==> config.mk <==
export PLATFORM = asap7
export DESIGN_NAME = inta_sequencer
export DESIGN_NICKNAME = d
export VERILOG_FILES = /design/src/rtl/inta_sequencer.sv
export SDC_FILE = /design/constraint.sdc
export NUM_CORES = 1
export LEC_CHECK = 0
export ABC_CLOCK_PERIOD_IN_PS = 170
export BUFFER_PORTS_ARGS = -buffer_cell BUFx2_ASAP7_75t_R
export CAP_MARGIN = 20
export CORE_AREA = 1 1 8.2 8.4
export CORNER = BC
export CTS_BUF_LIST = BUFx4_ASAP7_75t_R
export DETAILED_ROUTE_END_ITERATION = 12
export DIE_AREA = 0 0 9.2 9.4
export PLACE_DENSITY = 0.71
export SKIP_LAST_GASP = 1
export SYNTH_ARGS = -nofsm -noshare
export SYNTH_HDL_FRONTEND = slang
export SYNTH_SLANG_ARGS = --single-unit
==> constraint.sdc <==
# times in ps, capacitances in fF
create_clock -name clk -period 170 [get_ports clk]
set_input_delay 34 -clock clk [delete_from_list [all_inputs] [get_ports clk]]
set_output_delay 34 -clock clk [all_outputs]
set_load 2 [all_outputs]
==> src/rtl/inta_sequencer.sv <==
// INTA bus-cycle sequencer for an 8259-style interrupt controller: synchronizes inta_n and
// drives vector bytes onto the CPU data bus. Define MODE_8080_EN to add the 3-pulse 8080 CALL sequence.
module inta_sequencer #(
    parameter int unsigned SYNC_STAGES    = 2,
    parameter int unsigned TIMEOUT_CYCLES = 64
) (
    input  logic       clk,
    input  logic       rst_n,
    input  logic       inta_n,
    input  logic       int_req,
    input  logic [2:0] int_vec,
    input  logic [7:0] icw2,
    input  logic [2:0] icw1_addr,
    input  logic       upm,
    input  logic       aeoi,
    output logic [7:0] data_out,
    output logic       data_oe,
    output logic       ack_strobe,
    output logic       eoi_strobe,
    output logic       spurious,
    output logic       abort,
    output logic       busy
);

    localparam int unsigned CW = $clog2(TIMEOUT_CYCLES + 1);
    localparam logic [CW-1:0] LAST = CW'(TIMEOUT_CYCLES - 1);

`ifdef MODE_8080_EN
    typedef enum logic [2:0] {IDLE, P1, G1, P2, G2, P3} state_t;
`else
    typedef enum logic [2:0] {IDLE, P1, G1, P2} state_t;
`endif

    state_t                 state;
    logic [SYNC_STAGES-1:0] sync;
    logic                   inta_s;
    logic                   inta_d;
    logic                   fall;
    logic                   rise;
    logic [CW-1:0]          cnt;
    logic [2:0]             vec_l;
    logic [7:0]             icw2_l;
    logic                   spur_l;
    logic                   aeoi_l;

`ifdef MODE_8080_EN
    logic                   mode_l;
    logic [2:0]             icw1_l;
`else
    logic                   unused_cfg;
    assign unused_cfg = ^{upm, icw1_addr, icw2_l[2:0]};
`endif

    assign inta_s = sync[SYNC_STAGES-1];
    assign fall   = inta_d & ~inta_s;
    assign rise   = ~inta_d & inta_s;

    always_ff @(posedge clk or negedge rst_n) begin
        if (!rst_n) begin
            sync   <= '1;
            inta_d <= 1'b1;
        end else begin
            sync   <= {sync[SYNC_STAGES-2:0], inta_n};
            inta_d <= inta_s;
        end
    end

    always_ff @(posedge clk or negedge rst_n) begin
        if (!rst_n) begin
            state      <= IDLE;
            data_out   <= '0;
            data_oe    <= 1'b0;
            ack_strobe <= 1'b0;
            eoi_strobe <= 1'b0;
            spurious   <= 1'b0;
            abort      <= 1'b0;
            busy       <= 1'b0;
            cnt        <= '0;
            vec_l      <= '0;
            icw2_l     <= '0;
            spur_l     <= 1'b0;
            aeoi_l     <= 1'b0;
`ifdef MODE_8080_EN
            mode_l     <= 1'b1;
            icw1_l     <= '0;
`endif
        end else begin
            ack_strobe <= 1'b0;
            eoi_strobe <= 1'b0;
            spurious   <= 1'b0;
            abort      <= 1'b0;
            case (state)
                IDLE: begin
                    cnt <= '0;
                    if (fall) begin
                        state      <= P1;
                        busy       <= 1'b1;
                        vec_l      <= int_req ? int_vec : 3'b111;
                        icw2_l     <= icw2;
                        spur_l     <= ~int_req;
                        aeoi_l     <= aeoi;
                        ack_strobe <= int_req;
                        spurious   <= ~int_req;
`ifdef MODE_8080_EN
                        mode_l <= upm;
                        icw1_l <= icw1_addr;
                        if (!upm) begin
                            data_out <= 8'hCD;
                            data_oe  <= 1'b1;
                        end
`endif
                    end
                end
                P1: begin
                    if (rise) begin
                        state   <= G1;
                        data_oe <= 1'b0;
                        cnt     <= '0;
                    end
                end
                G1: begin
                    // Expiry is checked before a coincident fall, so that fall is dropped.
                    if (cnt >= LAST) begin
                        state   <= IDLE;
                        busy    <= 1'b0;
                        abort   <= 1'b1;
                        data_oe <= 1'b0;
                        cnt     <= '0;
                    end else if (fall) begin
                        state    <= P2;
                        cnt      <= '0;
                        data_oe  <= 1'b1;
                        data_out <= {icw2_l[7:3], vec_l};
`ifdef MODE_8080_EN
                        if (!mode_l) data_out <= {icw1_l, vec_l, 2'b00};
`endif
                    end else begin
                        cnt <= cnt + 1'b1;
                    end
                end
                P2: begin
                    if (rise) begin
                        data_oe <= 1'b0;
`ifdef MODE_8080_EN
                        if (!mode_l) begin
                            state <= G2;
                            cnt   <= '0;
                        end else begin
                            state      <= IDLE;
                            busy       <= 1'b0;
                            eoi_strobe <= aeoi_l & ~spur_l;
                        end
`else
                        state      <= IDLE;
                        busy       <= 1'b0;
                        eoi_strobe <= aeoi_l & ~spur_l;
`endif
                    end
                end
`ifdef MODE_8080_EN
                G2: begin
                    if (cnt >= LAST) begin
                        state   <= IDLE;
                        busy    <= 1'b0;
                        abort   <= 1'b1;
                        data_oe <= 1'b0;
                        cnt     <= '0;
                    end else if (fall) begin
                        state    <= P3;
                        cnt      <= '0;
                        data_oe  <= 1'b1;
                        data_out <= icw2_l;
                    end else begin
                        cnt <= cnt + 1'b1;
                    end
                end
                P3: begin
                    if (rise) begin
                        state      <= IDLE;
                        busy       <= 1'b0;
                        data_oe    <= 1'b0;
                        eoi_strobe <= aeoi_l & ~spur_l;
                    end
                end
`endif
                default: begin
                    state <= IDLE;
                    busy  <= 1'b0;
                end
            endcase
        end
    end

endmodule
# [After elaboration in Yosys (flattened, before gate mapping)]
# Cells that the tools add are included.
[totals] input_bits=20 elab_cells=70 regBits=40 out_inout_bits=14
[op_classes] n_reduce_logical=10 eq_ne=9 bitwise=9 addsub=1 mux=25 magnitude_cmp=1
[op_table] operator="two-way mux 7 bit" count=3
[op_table] operator="one-hot mux 7 bit (3 select lines)" count=1
[op_table] operator="two-way mux 3 bit" count=6
[op_table] operator="two-way mux 1 bit" count=12
[op_table] operator="one-hot mux 3 bit (4 select lines)" count=1
[op_table] operator="inequality test 2 bit, second input constant" count=4
[op_table] operator="AND reduction 4 bit" count=2
[op_table] operator="adder 7 x 1 -> 7 bit, second input constant" count=1
[op_table] operator="greater-or-equal comparator 7 x 6 -> 1 bit, second input constant" count=1
[op_table] operator="equality test 3 x 2 -> 1 bit, second input constant" count=2
[op_table] operator="NOT 1 bit" count=6
[op_table] operator="AND reduction 3 bit" count=2
[op_table] operator="one-hot mux 1 bit (4 select lines)" count=1
[op_table] operator="AND reduction 2 bit" count=2
[op_table] operator="bitwise AND 1 bit" count=3
[op_table] operator="equality test 3 x 1 -> 1 bit, second input constant" count=1
[op_table] operator="logical NOT 3 bit" count=1
[op_table] operator="inequality test 3 bit, second input constant" count=1
[op_table] operator="nonzero test 3 bit" count=1
[op_table] operator="inequality test 2 x 1 -> 1 bit, second input constant" count=1
[op_table] operator="one-hot mux 1 bit (2 select lines)" count=1
[op_table] operator="nonzero test 2 bit" count=1
[op_table] operator="OR reduction 2 bit" count=1

# [Depth between registers and ports, before layout]
# Gate-level depths: netlist of the first run.
[logic_depth] word_depth=5 mapped_depth=6 mapped_depth_nobuf=4

# [Least setup slack after synthesis of the first run]
# Ideal clock, no wire load.
[synth_timing] path_kind="reg2reg" from="reg cnt[0]" to="reg abort" required_ps=155.1 setup_ps=14.9 arrival_time_ps=156.5 period_less_slack_ps=171.3 path_stages_with_launch=6 slack_ps=-1.3 n_path_buf=1 path_cell_list="DFFASRHQNx1 > OR3x2 > OA211x2 > BUFx3 > INVx1 > AND3x1"
[synth_between] elab_chain_cells=3
[synth_rtl] item="start: declaration" line="40" source="logic [CW-1:0] cnt;"
[synth_rtl] item="start signal: assignment" line="138" source="cnt <= cnt + 1'b1;"
[synth_rtl] item="greater-or-equal comparator 7 x 6 -> 1 bit" line="123" source="if (cnt >= LAST) begin"
[synth_rtl] item="two-way mux 1 bit" line="123"
[synth_rtl] item="two-way mux 1 bit" line="92" source="case (state)"
[synth_rtl] item="end signal: assignment" line="76" source="abort <= 1'b0;"
[synth_rtl] item="end signal: assignment" line="91" source="abort <= 1'b0;"
[synth_rtl] item="end signal: assignment" line="126" source="abort <= 1'b1;"
[synth_rtl] item="end: declaration" line="21" source="output logic abort,"
# No other way between the ends.
# A chain may end at the register's enable or synchronous reset.

# [Worst setup path in the final report of the first run]
[layout_timing] from="reg cnt[1]" to="reg cnt[5]"
[layout_between] elab_chain_cells=4 word_cells_on_any_way=5 cone_classes="add/sub (1); order compare (1); mux (3)"
[layout_rtl] item="adder 7 x 1 -> 7 bit" line="138"
[layout_rtl] item="two-way mux 7 bit" line="129" source="end else if (fall) begin"
[layout_rtl] item="two-way mux 7 bit (*)" line="123"
[layout_rtl] item="one-hot mux 7 bit (3 select lines) (*)" line="92"
# Every way passes the cells marked *; elsewhere a longest branch is shown, timed or not.

==> flow_metrics.env, run 1 <==
export IMPL_finalMaxSlewViolations=0
export IMPL_status="finished clean"
export IMPL_grt_pass1_wl_um=617
export IMPL_clkTransAtPathRegs_ps=18
export IMPL_drive_above_1_share_pct=33.18
export IMPL_gr_total_overflow=0
export IMPL_leakage_nw=14.36
export IMPL_path_max_fanout=3
export IMPL_stdcell_area_um2=29.76
export IMPL_synth_avg_cell_area_um2=0.1597
export IMPL_grt_max_degree=22
export IMPL_fmax_mhz=6067
export IMPL_synth_xor_area_share_pct=0.7609
export IMPL_cts_buffer_depth=2
export IMPL_first_global_vias=1411
export IMPL_power_frac_comb_pct=34.2
export IMPL_synth_cell_types=28
export IMPL_synth_seq_area_share_pct=57.70
export IMPL_cpMaxStageDelayCell="DFFASRHQNx1"
export IMPL_dr_wl_m3_um=179
export IMPL_grt_setup_unrepaired="false"
export IMPL_vias_per_cell=5.599
export IMPL_ys_warn_count=1
export IMPL_yosysTopAreaCell="DFFASRHQNx1"
export IMPL_cp_cell_sequence="OR3x2 -> BUFx3 -> OR3x4 -> OAI21x1 -> AND3x1"
export IMPL_dr_wl_m4_um=29
export IMPL_worst_setup_path_type="flip-flop to flip-flop"
export IMPL_io_pins=34
export IMPL_endpoint_kind="flip-flop"
export IMPL_critPathLaunchType="flip-flop"
export IMPL_hold_path_class="primary input to async pin"
export IMPL_power_density_nw_per_um2=34760
export IMPL_synthTopCellsByArea="DFFASRHQNx1 58%, AOI21x1 6.1%, INVx1 4.8%, AND3x1 3.8%, NAND2x1 3.4%"
export IMPL_cts_root_buf="BUFx4"
export IMPL_rows=27
export IMPL_htreeDepth=2
export IMPL_die_area_um2=86.48
export IMPL_die_x_um=9.200
export IMPL_tightest_slew_ps=73.80
export IMPL_yosys_cell_count_top_type="DFFASRHQNx1"
export IMPL_num_antenna_cells=0
export IMPL_area_growth_pct=29.42
export IMPL_synthArstFlopShare_pct=100.0
export IMPL_drt_iter0_drc=27
export IMPL_syn_cell_area_um2=22.99
export IMPL_setup_slack_ps=5.172
export IMPL_ys_flop_type="DFFASRHQNx1"
export IMPL_slew_limit_headroom_pct=76.94
export IMPL_postSynthCellCount=144
export IMPL_die_y_um=9.400
export IMPL_ant_nets=0
export IMPL_critPathTopFamily="simple AND/OR/NAND/NOR gates"
export IMPL_skew_ps=2.521
export IMPL_cts_made_buffers=5
export IMPL_wl_m2_um=147
export IMPL_synth_simple_area_share_pct=15.41
export IMPL_finalSetupViolCount=0
export IMPL_cap_violations=0
export IMPL_peakVddDrop_uv=6296
export IMPL_internal_power_w=0.0006887
export IMPL_cp_arrival_ps=193
export IMPL_total_power_w=0.001034
export IMPL_drc=0
export IMPL_period_share_pct=96.96
export IMPL_hold_viol=0
export IMPL_fin_util_pct=57.27
export IMPL_yosys_top_cells_count="35 x DFFASRHQNx1, 25 x INVx1, 12 x AOI21x1"
export IMPL_vias=1551
export IMPL_finalWirelength_um=367
export IMPL_insertion_delay_ps=41
export IMPL_ys_ff_latch=35
export IMPL_seq_power_share_pct=47.9
export IMPL_port_buffers=26
export IMPL_dp_slack_ps=4.666
export IMPL_drtPass1Iterations=2
export IMPL_coreArea_um2=51.96
export IMPL_grtUsageTotal_pct=5.557
export IMPL_netlist_area_leader_share_pct=57.70
export IMPL_dp_hpwl_um=276.9
export IMPL_fin_crit_ps=164.8
export IMPL_cts_tree="done"
export IMPL_placed_area_um2=28.69
export IMPL_synth_adder_area_share_pct=0
export IMPL_cp_required_ps=198
export IMPL_gp_congestion=0.4811
export IMPL_worstPathBufferInverterCount=1
export IMPL_cts_sinks=35
export IMPL_start_util_pct=44.25
export IMPL_fin_nets=243
export IMPL_swShare_pct=33.42
export IMPL_p_switching_w=0.0003457
export IMPL_final_setup_tns_ps=0
export IMPL_synth_compound_area_share_pct=18.20
export IMPL_synth_comb_area_leader="compound AO/OA/AOI/OAI gates"
export IMPL_wire_per_inst_um=1.325
export IMPL_cp_slowest_stage_delay_ps=44
export IMPL_power_share_clock_pct=17.9
[cell usage in the layout (no fill, tap or decap), drive strengths merged, types with 3 or more instances in the layout]
master	n
AOI21	12
OA21	7
AND2	3
AND5	3
OR3	7
NAND2	9
DFFASRHQN	35
OAI21	5
INV	27
BUF	50
AO21	5
TIEHI	35
OA211	5
AND3	10
[stage by stage]
step,cells,hold slack (ps)
floorplan,178,8.208
global placement,266,31.60
detailed placement,266,31.95
CTS,274,1.257
global route,277,0.2481
finish,277,0.3836
[worst paths after layout]
path / from / depth (start not counted) / to / slack (ps)
min reg2reg: sync[0]$_DFF_PN1_ / 1 / sync[1]$_DFF_PN1_ / 31
max in group asynchronous: rst_n / 2 / cnt[1]$_DFFE_PN0P_ / 122
min in group clk: inta_n / 2 / sync[0]$_DFF_PN1_ / 2
max reg2reg: cnt[1]$_DFFE_PN0P_ / 5 / cnt[5]$_DFFE_PN0P_ / 5
min: rst_n / 1 / data_out[5]$_DFFE_PN0P_ / 0.4
max: cnt[1]$_DFFE_PN0P_ / 5 / cnt[5]$_DFFE_PN0P_ / 5
[logic make-up after synthesis]
family          after synthesis
compound gates               37
buf+inv                      32
simple gates                 38
xor+xnor                      1
other cells                   1
flops                        35
[power by group through the flow]
| stage | logic (W) | registers [W] | clock network [W] |
|---|---|---|---|
| 3_5_place_dp | 0.000345 | 0.000505 | 0 |
| 2_1_floorplan | 0.000243 | 0.000503 | 0 |
| 4_1_cts | 0.000346 | 0.000497 | 0.000188 |
| 5_1_grt | 0.000372 | 0.000503 | 0.000196 |
| 3_3_place_gp | 0.000342 | 0.000503 | 0 |
| 6_report | 0.000353 | 0.000496 | 0.000185 |
[layer usage]
layer | track usage (%) | up-vias | part of all wire [%]
M7 | 0 | - | 0
M6 | 0 | 0 | 0
M5 | 1.842 | 0 | 3.0
M4 | 1.910 | 18 | 7.9
M3 | 10.77 | 87 | 49
M2 | 12.69 | 848 | 40
M1 | - | 598 | -
[final cells by class]
cell class	count	area [µm²]
clock inverter	2	0.1604
clock buffer	5	0.5103
tap	54	1.575
inverter	25	1.094
timing repair buffer	45	3.660
sequential	35	13.27
tie	35	1.531
fill	282	22.21
multi-input combinational	76	7.961
[what timing repair did]
action | CTS | global route
resized for setup | 0 | 1
hold endpoints to repair | 1 | 0
endpoints found under the setup margin | 0 | 10
hold buffers | 1 | 0
setup buffers | 0 | 3
[sequential cells by signal, indices dropped and copies added (netlist names)]
signal,flops
aeoi_l,1
eoi_strobe,1
abort,1
inta_d,1
icw2_l,5
spur_l,1
busy,1
data_oe,1
cnt,6
ack_strobe,1
state,2
vec_l,3
data_out,8
sync,2
spurious,1
Power figures use the tool's default switching activity.
==> run 2, diff against run 1 <==
Settings changed: CTS_BUF_LIST BUFx4_ASAP7_75t_R to BUFx2_ASAP7_75t_R BUFx4_ASAP7_75t_R BUFx8_ASAP7_75t_R.
==> run 2 against run 1 <==
First-iteration DRC count down 7.4%. Global-route usage stayed put. Critical path depth is 1 lower.
==> flow_metrics.env, run 2 (synthesized netlist as in run 1, its figures left out) <==
export IMPL_num_fill_cells=282
export IMPL_slew_limit_headroom_pct=76.93
export IMPL_dp_hpwl_um=276.9
export IMPL_layout_common_cells="35 x DFFASRHQNx1, 35 x TIEHIx1, 32 x BUFx2"
export IMPL_dp_slack_ps=4.666
export IMPL_rr_endpoint="cnt[4]$_DFFE_PN0P_"
export IMPL_leakage_nw=14.39
export IMPL_grt_pass1_wl_um=616
export IMPL_clkTransAtPathRegs_ps=25
export IMPL_finalSetupViolCount=0
export IMPL_gr_total_overflow=0
export IMPL_setup_slack_ps=4.525
export IMPL_stdcell_area_um2=29.87
export IMPL_skew_ps=3.573
export IMPL_cap_violations=0
export IMPL_placed_area_um2=28.69
export IMPL_drc=0
export IMPL_hold_viol=0
export IMPL_rows=27
export IMPL_cts_sinks=35
export IMPL_finalMaxSlewViolations=0
export IMPL_die_y_um=9.400
export IMPL_reg2regPathDepth=4
export IMPL_worst_setup_path_type="flip-flop to flip-flop"
export IMPL_port_buffers=26
export IMPL_area_growth_pct=29.93
export IMPL_critPathLaunchType="flip-flop"
export IMPL_cts_root_buf="BUFx2"
export IMPL_wl_m2_um=144
export IMPL_r2r_slack_ps=5
export IMPL_gp_congestion=0.4811
export IMPL_final_setup_tns_ps=0
export IMPL_vias_per_cell=5.532
export IMPL_cp_arrival_ps=200
export IMPL_largest_registers="data_out x8, cnt x6, icw2_l x5"
export IMPL_die_area_um2=86.48
export IMPL_num_antenna_cells=0
export IMPL_cts_buffer_depth=2
export IMPL_insertion_delay_ps=38
export IMPL_drtPass1Iterations=2
export IMPL_ant_nets=0
export IMPL_dr_wl_m4_um=30
export IMPL_path_max_fanout=7
export IMPL_largest_reg_flops=8
export IMPL_vias=1549
export IMPL_final_cells=280
export IMPL_tightest_slew_ps=73.82
export IMPL_drt_iter0_drc=25
export IMPL_io_pins=34
export IMPL_finalWirelength_um=367
export IMPL_htreeDepth=2
export IMPL_grt_setup_unrepaired="false"
export IMPL_status="finished clean"
export IMPL_cts_made_buffers=5
export IMPL_dpl_cell_count=266
export IMPL_first_global_vias=1422
export IMPL_top_register="data_out"
export IMPL_fin_crit_ps=165.5
export IMPL_peakVddDrop_uv=6080
export IMPL_reg2reg_from="cnt[1]$_DFFE_PN0P_"
export IMPL_endpoint_kind="flip-flop"
export IMPL_dr_wl_m3_um=179
export IMPL_fin_nets=246
export IMPL_power_density_nw_per_um2=33730
export IMPL_drive_above_1_share_pct=34.07
export IMPL_wire_per_inst_um=1.311
export IMPL_grt_max_degree=22
export IMPL_cp_required_ps=204
export IMPL_cts_tree="done"
export IMPL_die_x_um=9.200
export IMPL_grtUsageTotal_pct=5.557
export IMPL_coreArea_um2=51.96
export IMPL_period_share_pct=97.34
export IMPL_hold_path_class="primary input to async pin"
export IMPL_fmax_mhz=6043
export IMPL_start_util_pct=44.25
==> run 2: cell type report <==
| cell class | instances | area (µm²) | area share [%] |
|---|---|---|---|
| clock inverter | 2 | 0.1604 | 0.5368 |
| timing repair buffer | 48 | 3.922 | 13.13 |
| multi-input combinational | 76 | 7.961 | 26.65 |
| inverter | 25 | 1.094 | 3.660 |
| tap | 54 | 1.575 | 5.271 |
| clock buffer | 5 | 0.3645 | 1.220 |
| tie | 35 | 1.531 | 5.124 |
| sequential | 35 | 13.27 | 44.41 |
==> run 2: what timing repair did <==
action,CTS,global route
setup endpoints to repair,0,12
resized for setup,0,1
hold buffers,1,0
hold endpoints to repair,1,0
setup buffers,0,6
==> run 2: metrics by stage <==
stage / hold WS (ps) / util [%] / total power, W
after floorplan: 8.208 / - / 0.0007457
after global placement: 31.60 / 55.22 / 0.0008455
after detailed placement: 31.95 / 55.22 / 0.0008497
after CTS: 1.562 / 56.37 / 0.0009986
after global routing: 0.1006 / 57.49 / 0.001046
final: 1.359 / 57.49 / 0.001008
==> run 2: worst max path at each step <==
stage / slack (ps) / end / from / cells past startpoint
2_1_floorplan: 0.2 / abort$_DFF_PN0_ / cnt[0]$_DFFE_PN0P_ / 5
3_3_place_gp: 5 / cnt[3]$_DFFE_PN0P_ / cnt[0]$_DFFE_PN0P_ / 4
3_5_place_dp: 5 / cnt[4]$_DFFE_PN0P_ / cnt[1]$_DFFE_PN0P_ / 4
4_1_cts: 0.8 / cnt[4]$_DFFE_PN0P_ / cnt[1]$_DFFE_PN0P_ / 4
5_1_grt: 0.2 / cnt[3]$_DFFE_PN0P_ / cnt[1]$_DFFE_PN0P_ / 4
6_report: 5 / cnt[4]$_DFFE_PN0P_ / cnt[1]$_DFFE_PN0P_ / 4
==> run 2: worst max-delay path, stage by stage (launching register included) <==
cell         delay [ps]
DFFASRHQNx1          46
OR3x2                29
OA211x2              32
AO21x2               25
OA211x2              29
==> run 2: power by group <==
part | leakage, nW | switching (W) | internal, W | total [W]
clock | 0.332 | 0.000107 | 0.0000468 | 0.000154
sequential | 4.11 | 0.0000707 | 0.000424 | 0.000494
combinational | 9.95 | 0.000168 | 0.000191 | 0.000360
==> run 2: per-layer routing <==
layer / global-route usage (%) / vias to the layer above / share of wire (%)
M7: 0 / - / 0
M5: 2.290 / 0 / 3.3
M1: - / 603 / -
M3: 10.77 / 85 / 49
M6: 0 / 0 / 0
M2: 12.69 / 843 / 39
M4: 1.490 / 18 / 8.2
==> run 3, diff against run 2 <==
Settings changed: CORE_AREA 1 1 8.2 8.4 to 1 1 7.8 8, DIE_AREA 0 0 9.2 9.4 to 0 0 8.8 9, PLACE_DENSITY 0.71 to 0.78, SLEW_MARGIN set to 15.
==> run 3 against run 2 <==
Clock power barely moved. Critical path depth rose by 1. Non-clock buffer count fell by 4. Clock skew fell by 0.35 ps. Routed wire length rose by 3.8%. Critical endpoint is now icw2_l[7]$_DFFE_PN0P_. Largest cell class unchanged. Highest routed layer unchanged.
==> flow_metrics.env, run 3 (synthesized netlist as in run 1, its figures left out) <==
export IMPL_port_buffers=26
export IMPL_insertion_delay_ps=38
export IMPL_cts_made_buffers=5
export IMPL_endpoint_kind="flip-flop"
export IMPL_wire_per_inst_um=1.396
export IMPL_final_setup_tns_ps=0
export IMPL_cp_cell_sequence="INVx1 -> OR4x1 -> BUFx6f -> NAND2x1 -> OA21x2"
export IMPL_area_growth_pct=28.09
export IMPL_skew_ps=3.226
export IMPL_hold_path_class="primary input to flip-flop"
export IMPL_holdPathEnd="spurious$_DFF_PN0_"
export IMPL_htreeDepth=2
export IMPL_fin_crit_ps=169.6
export IMPL_num_fill_cells=252
export IMPL_worst_setup_path_type="flip-flop to flip-flop"
export IMPL_layout_common_cells="35 x DFFASRHQNx1, 35 x TIEHIx1, 34 x BUFx2"
export IMPL_rr_endpoint="icw2_l[7]$_DFFE_PN0P_"
export IMPL_grt_setup_unrepaired="false"
export IMPL_first_global_vias=1485
export IMPL_cp_required_ps=194
export IMPL_fin_nets=242
export IMPL_cpMaxStageDelayCell="DFFASRHQNx1"
export IMPL_path_max_fanout=17
export IMPL_cts_root_buf="BUFx2"
export IMPL_status="finished clean"
export IMPL_drt_iter0_drc=27
export IMPL_gr_total_overflow=0
export IMPL_peakVddDrop_uv=5592
export IMPL_drc=0
export IMPL_hold_start="int_req"
export IMPL_fmax_mhz=5895
export IMPL_ant_nets=0
export IMPL_cts_buffer_depth=2
export IMPL_start_util_pct=50.47
export IMPL_cts_tree="done"
export IMPL_die_x_um=8.800
export IMPL_setup_slack_ps=0.3699
export IMPL_power_density_nw_per_um2=34290
export IMPL_r2r_slack_ps=0.4
export IMPL_dp_hpwl_um=290.2
export IMPL_cap_violations=0
export IMPL_gp_congestion=0.4976
export IMPL_reg2reg_from="state[0]$_DFFE_PN0P_"
export IMPL_finalWirelength_um=381
export IMPL_drtPass1Iterations=2
export IMPL_cts_sinks=35
export IMPL_vias_per_cell=5.571
export IMPL_dp_slack_ps=6.131
export IMPL_rows=25
export IMPL_cp_slowest_stage_delay_ps=54
export IMPL_largest_reg_flops=8
export IMPL_num_antenna_cells=0
export IMPL_top_register="data_out"
export IMPL_finalMaxSlewViolations=0
export IMPL_critPathLaunchType="flip-flop"
export IMPL_period_share_pct=99.78
export IMPL_grt_pass1_wl_um=656
export IMPL_finalSetupViolCount=0
export IMPL_leakage_nw=14.04
export IMPL_die_area_um2=79.20
export IMPL_whs_path_depth=2
export IMPL_slew_limit_headroom_pct=70.19
export IMPL_vias=1521
export IMPL_die_y_um=9
export IMPL_hold_viol=0
export IMPL_reg2regPathDepth=5
export IMPL_cp_arrival_ps=194
export IMPL_largest_registers="data_out x8, cnt x6, icw2_l x5"
export IMPL_io_pins=34
export IMPL_tightest_slew_ps=95.38
export IMPL_coreArea_um2=45.56
export IMPL_clkTransAtPathRegs_ps=24
export IMPL_grt_max_degree=29
export IMPL_grtUsageTotal_pct=6.492
export IMPL_drive_above_1_share_pct=33.18
[run 3: critical path, delay by kind of cell (launching register included)]
| family | cells | cell delay [ps] |
|---|---|---|
| DFF | 1 | 54 |
| and+or+nand+nor | 2 | 43 |
| AOI/OAI and AO/OA | 1 | 17 |
| buffers and inverters | 2 | 35 |
[run 3: where the power goes]
part,switching [W],internal [W]
combinational,0.000170,0.000187
sequential,0.0000717,0.000424
clock,0.000101,0.0000565
total,0.000342,0.000668
[run 3: repair_timing]
action	in CTS	in global routing
endpoints found under the setup margin	0	10
resized for setup	0	1
setup buffers	0	3
hold buffers	1	0
endpoints found under the hold margin	1	0
[run 3: cell type report]
cell class,instances,area [µm²],share of cell area (%)
clock buffers,7,0.5103,1.733
multi-input cells,76,7.961,27.03
flip-flops and latches,35,13.27,45.05
well taps,50,1.458,4.950
clock inverters,1,0.05832,0.1980
inverters,25,1.094,3.713
repair buffers,44,3.572,12.13
tie cells,35,1.531,5.198
[run 3: how the worst max path moves through the flow]
stage / endpoint / from
global placement: cnt[3]$_DFFE_PN0P_ / cnt[2]$_DFFE_PN0P_
global route: data_out[5]$_DFFE_PN0P_ / cnt[2]$_DFFE_PN0P_
floorplan: abort$_DFF_PN0_ / cnt[0]$_DFFE_PN0P_
finish: icw2_l[7]$_DFFE_PN0P_ / state[0]$_DFFE_PN0P_
CTS: data_out[7]$_DFFE_PN0P_ / inta_d$_DFF_PN1_
detailed placement: cnt[4]$_DFFE_PN0P_ / cnt[2]$_DFFE_PN0P_
[run 3: metrics by stage]
step / hold WS [ps] / instance area, µm² / power (W) / instances / utilization (%)
after floorplan: 8.208 / 24.51 / 0.0007457 / 178 / -
after global placement: 31.26 / 28.49 / 0.0008444 / 261 / 62.53
after detailed placement: 31.75 / 28.49 / 0.0008540 / 261 / 62.53
after CTS: 3.653 / 29.13 / 0.001004 / 270 / 63.94
after global routing: 2.671 / 29.45 / 0.001044 / 273 / 64.64
final: 3.651 / 29.45 / 0.001010 / 273 / 64.64
[run 3: routing by layer]
metal  track usage (%)  vias to the layer above  routed length (µm)
M1                   -                      597                   -
M2               13.15                      822                 130
M3               13.71                       84                 200
M4               2.865                       18                  41
M5               1.969                        0                   9
M6                   0                        0                   0
M7                   0                        -                   0
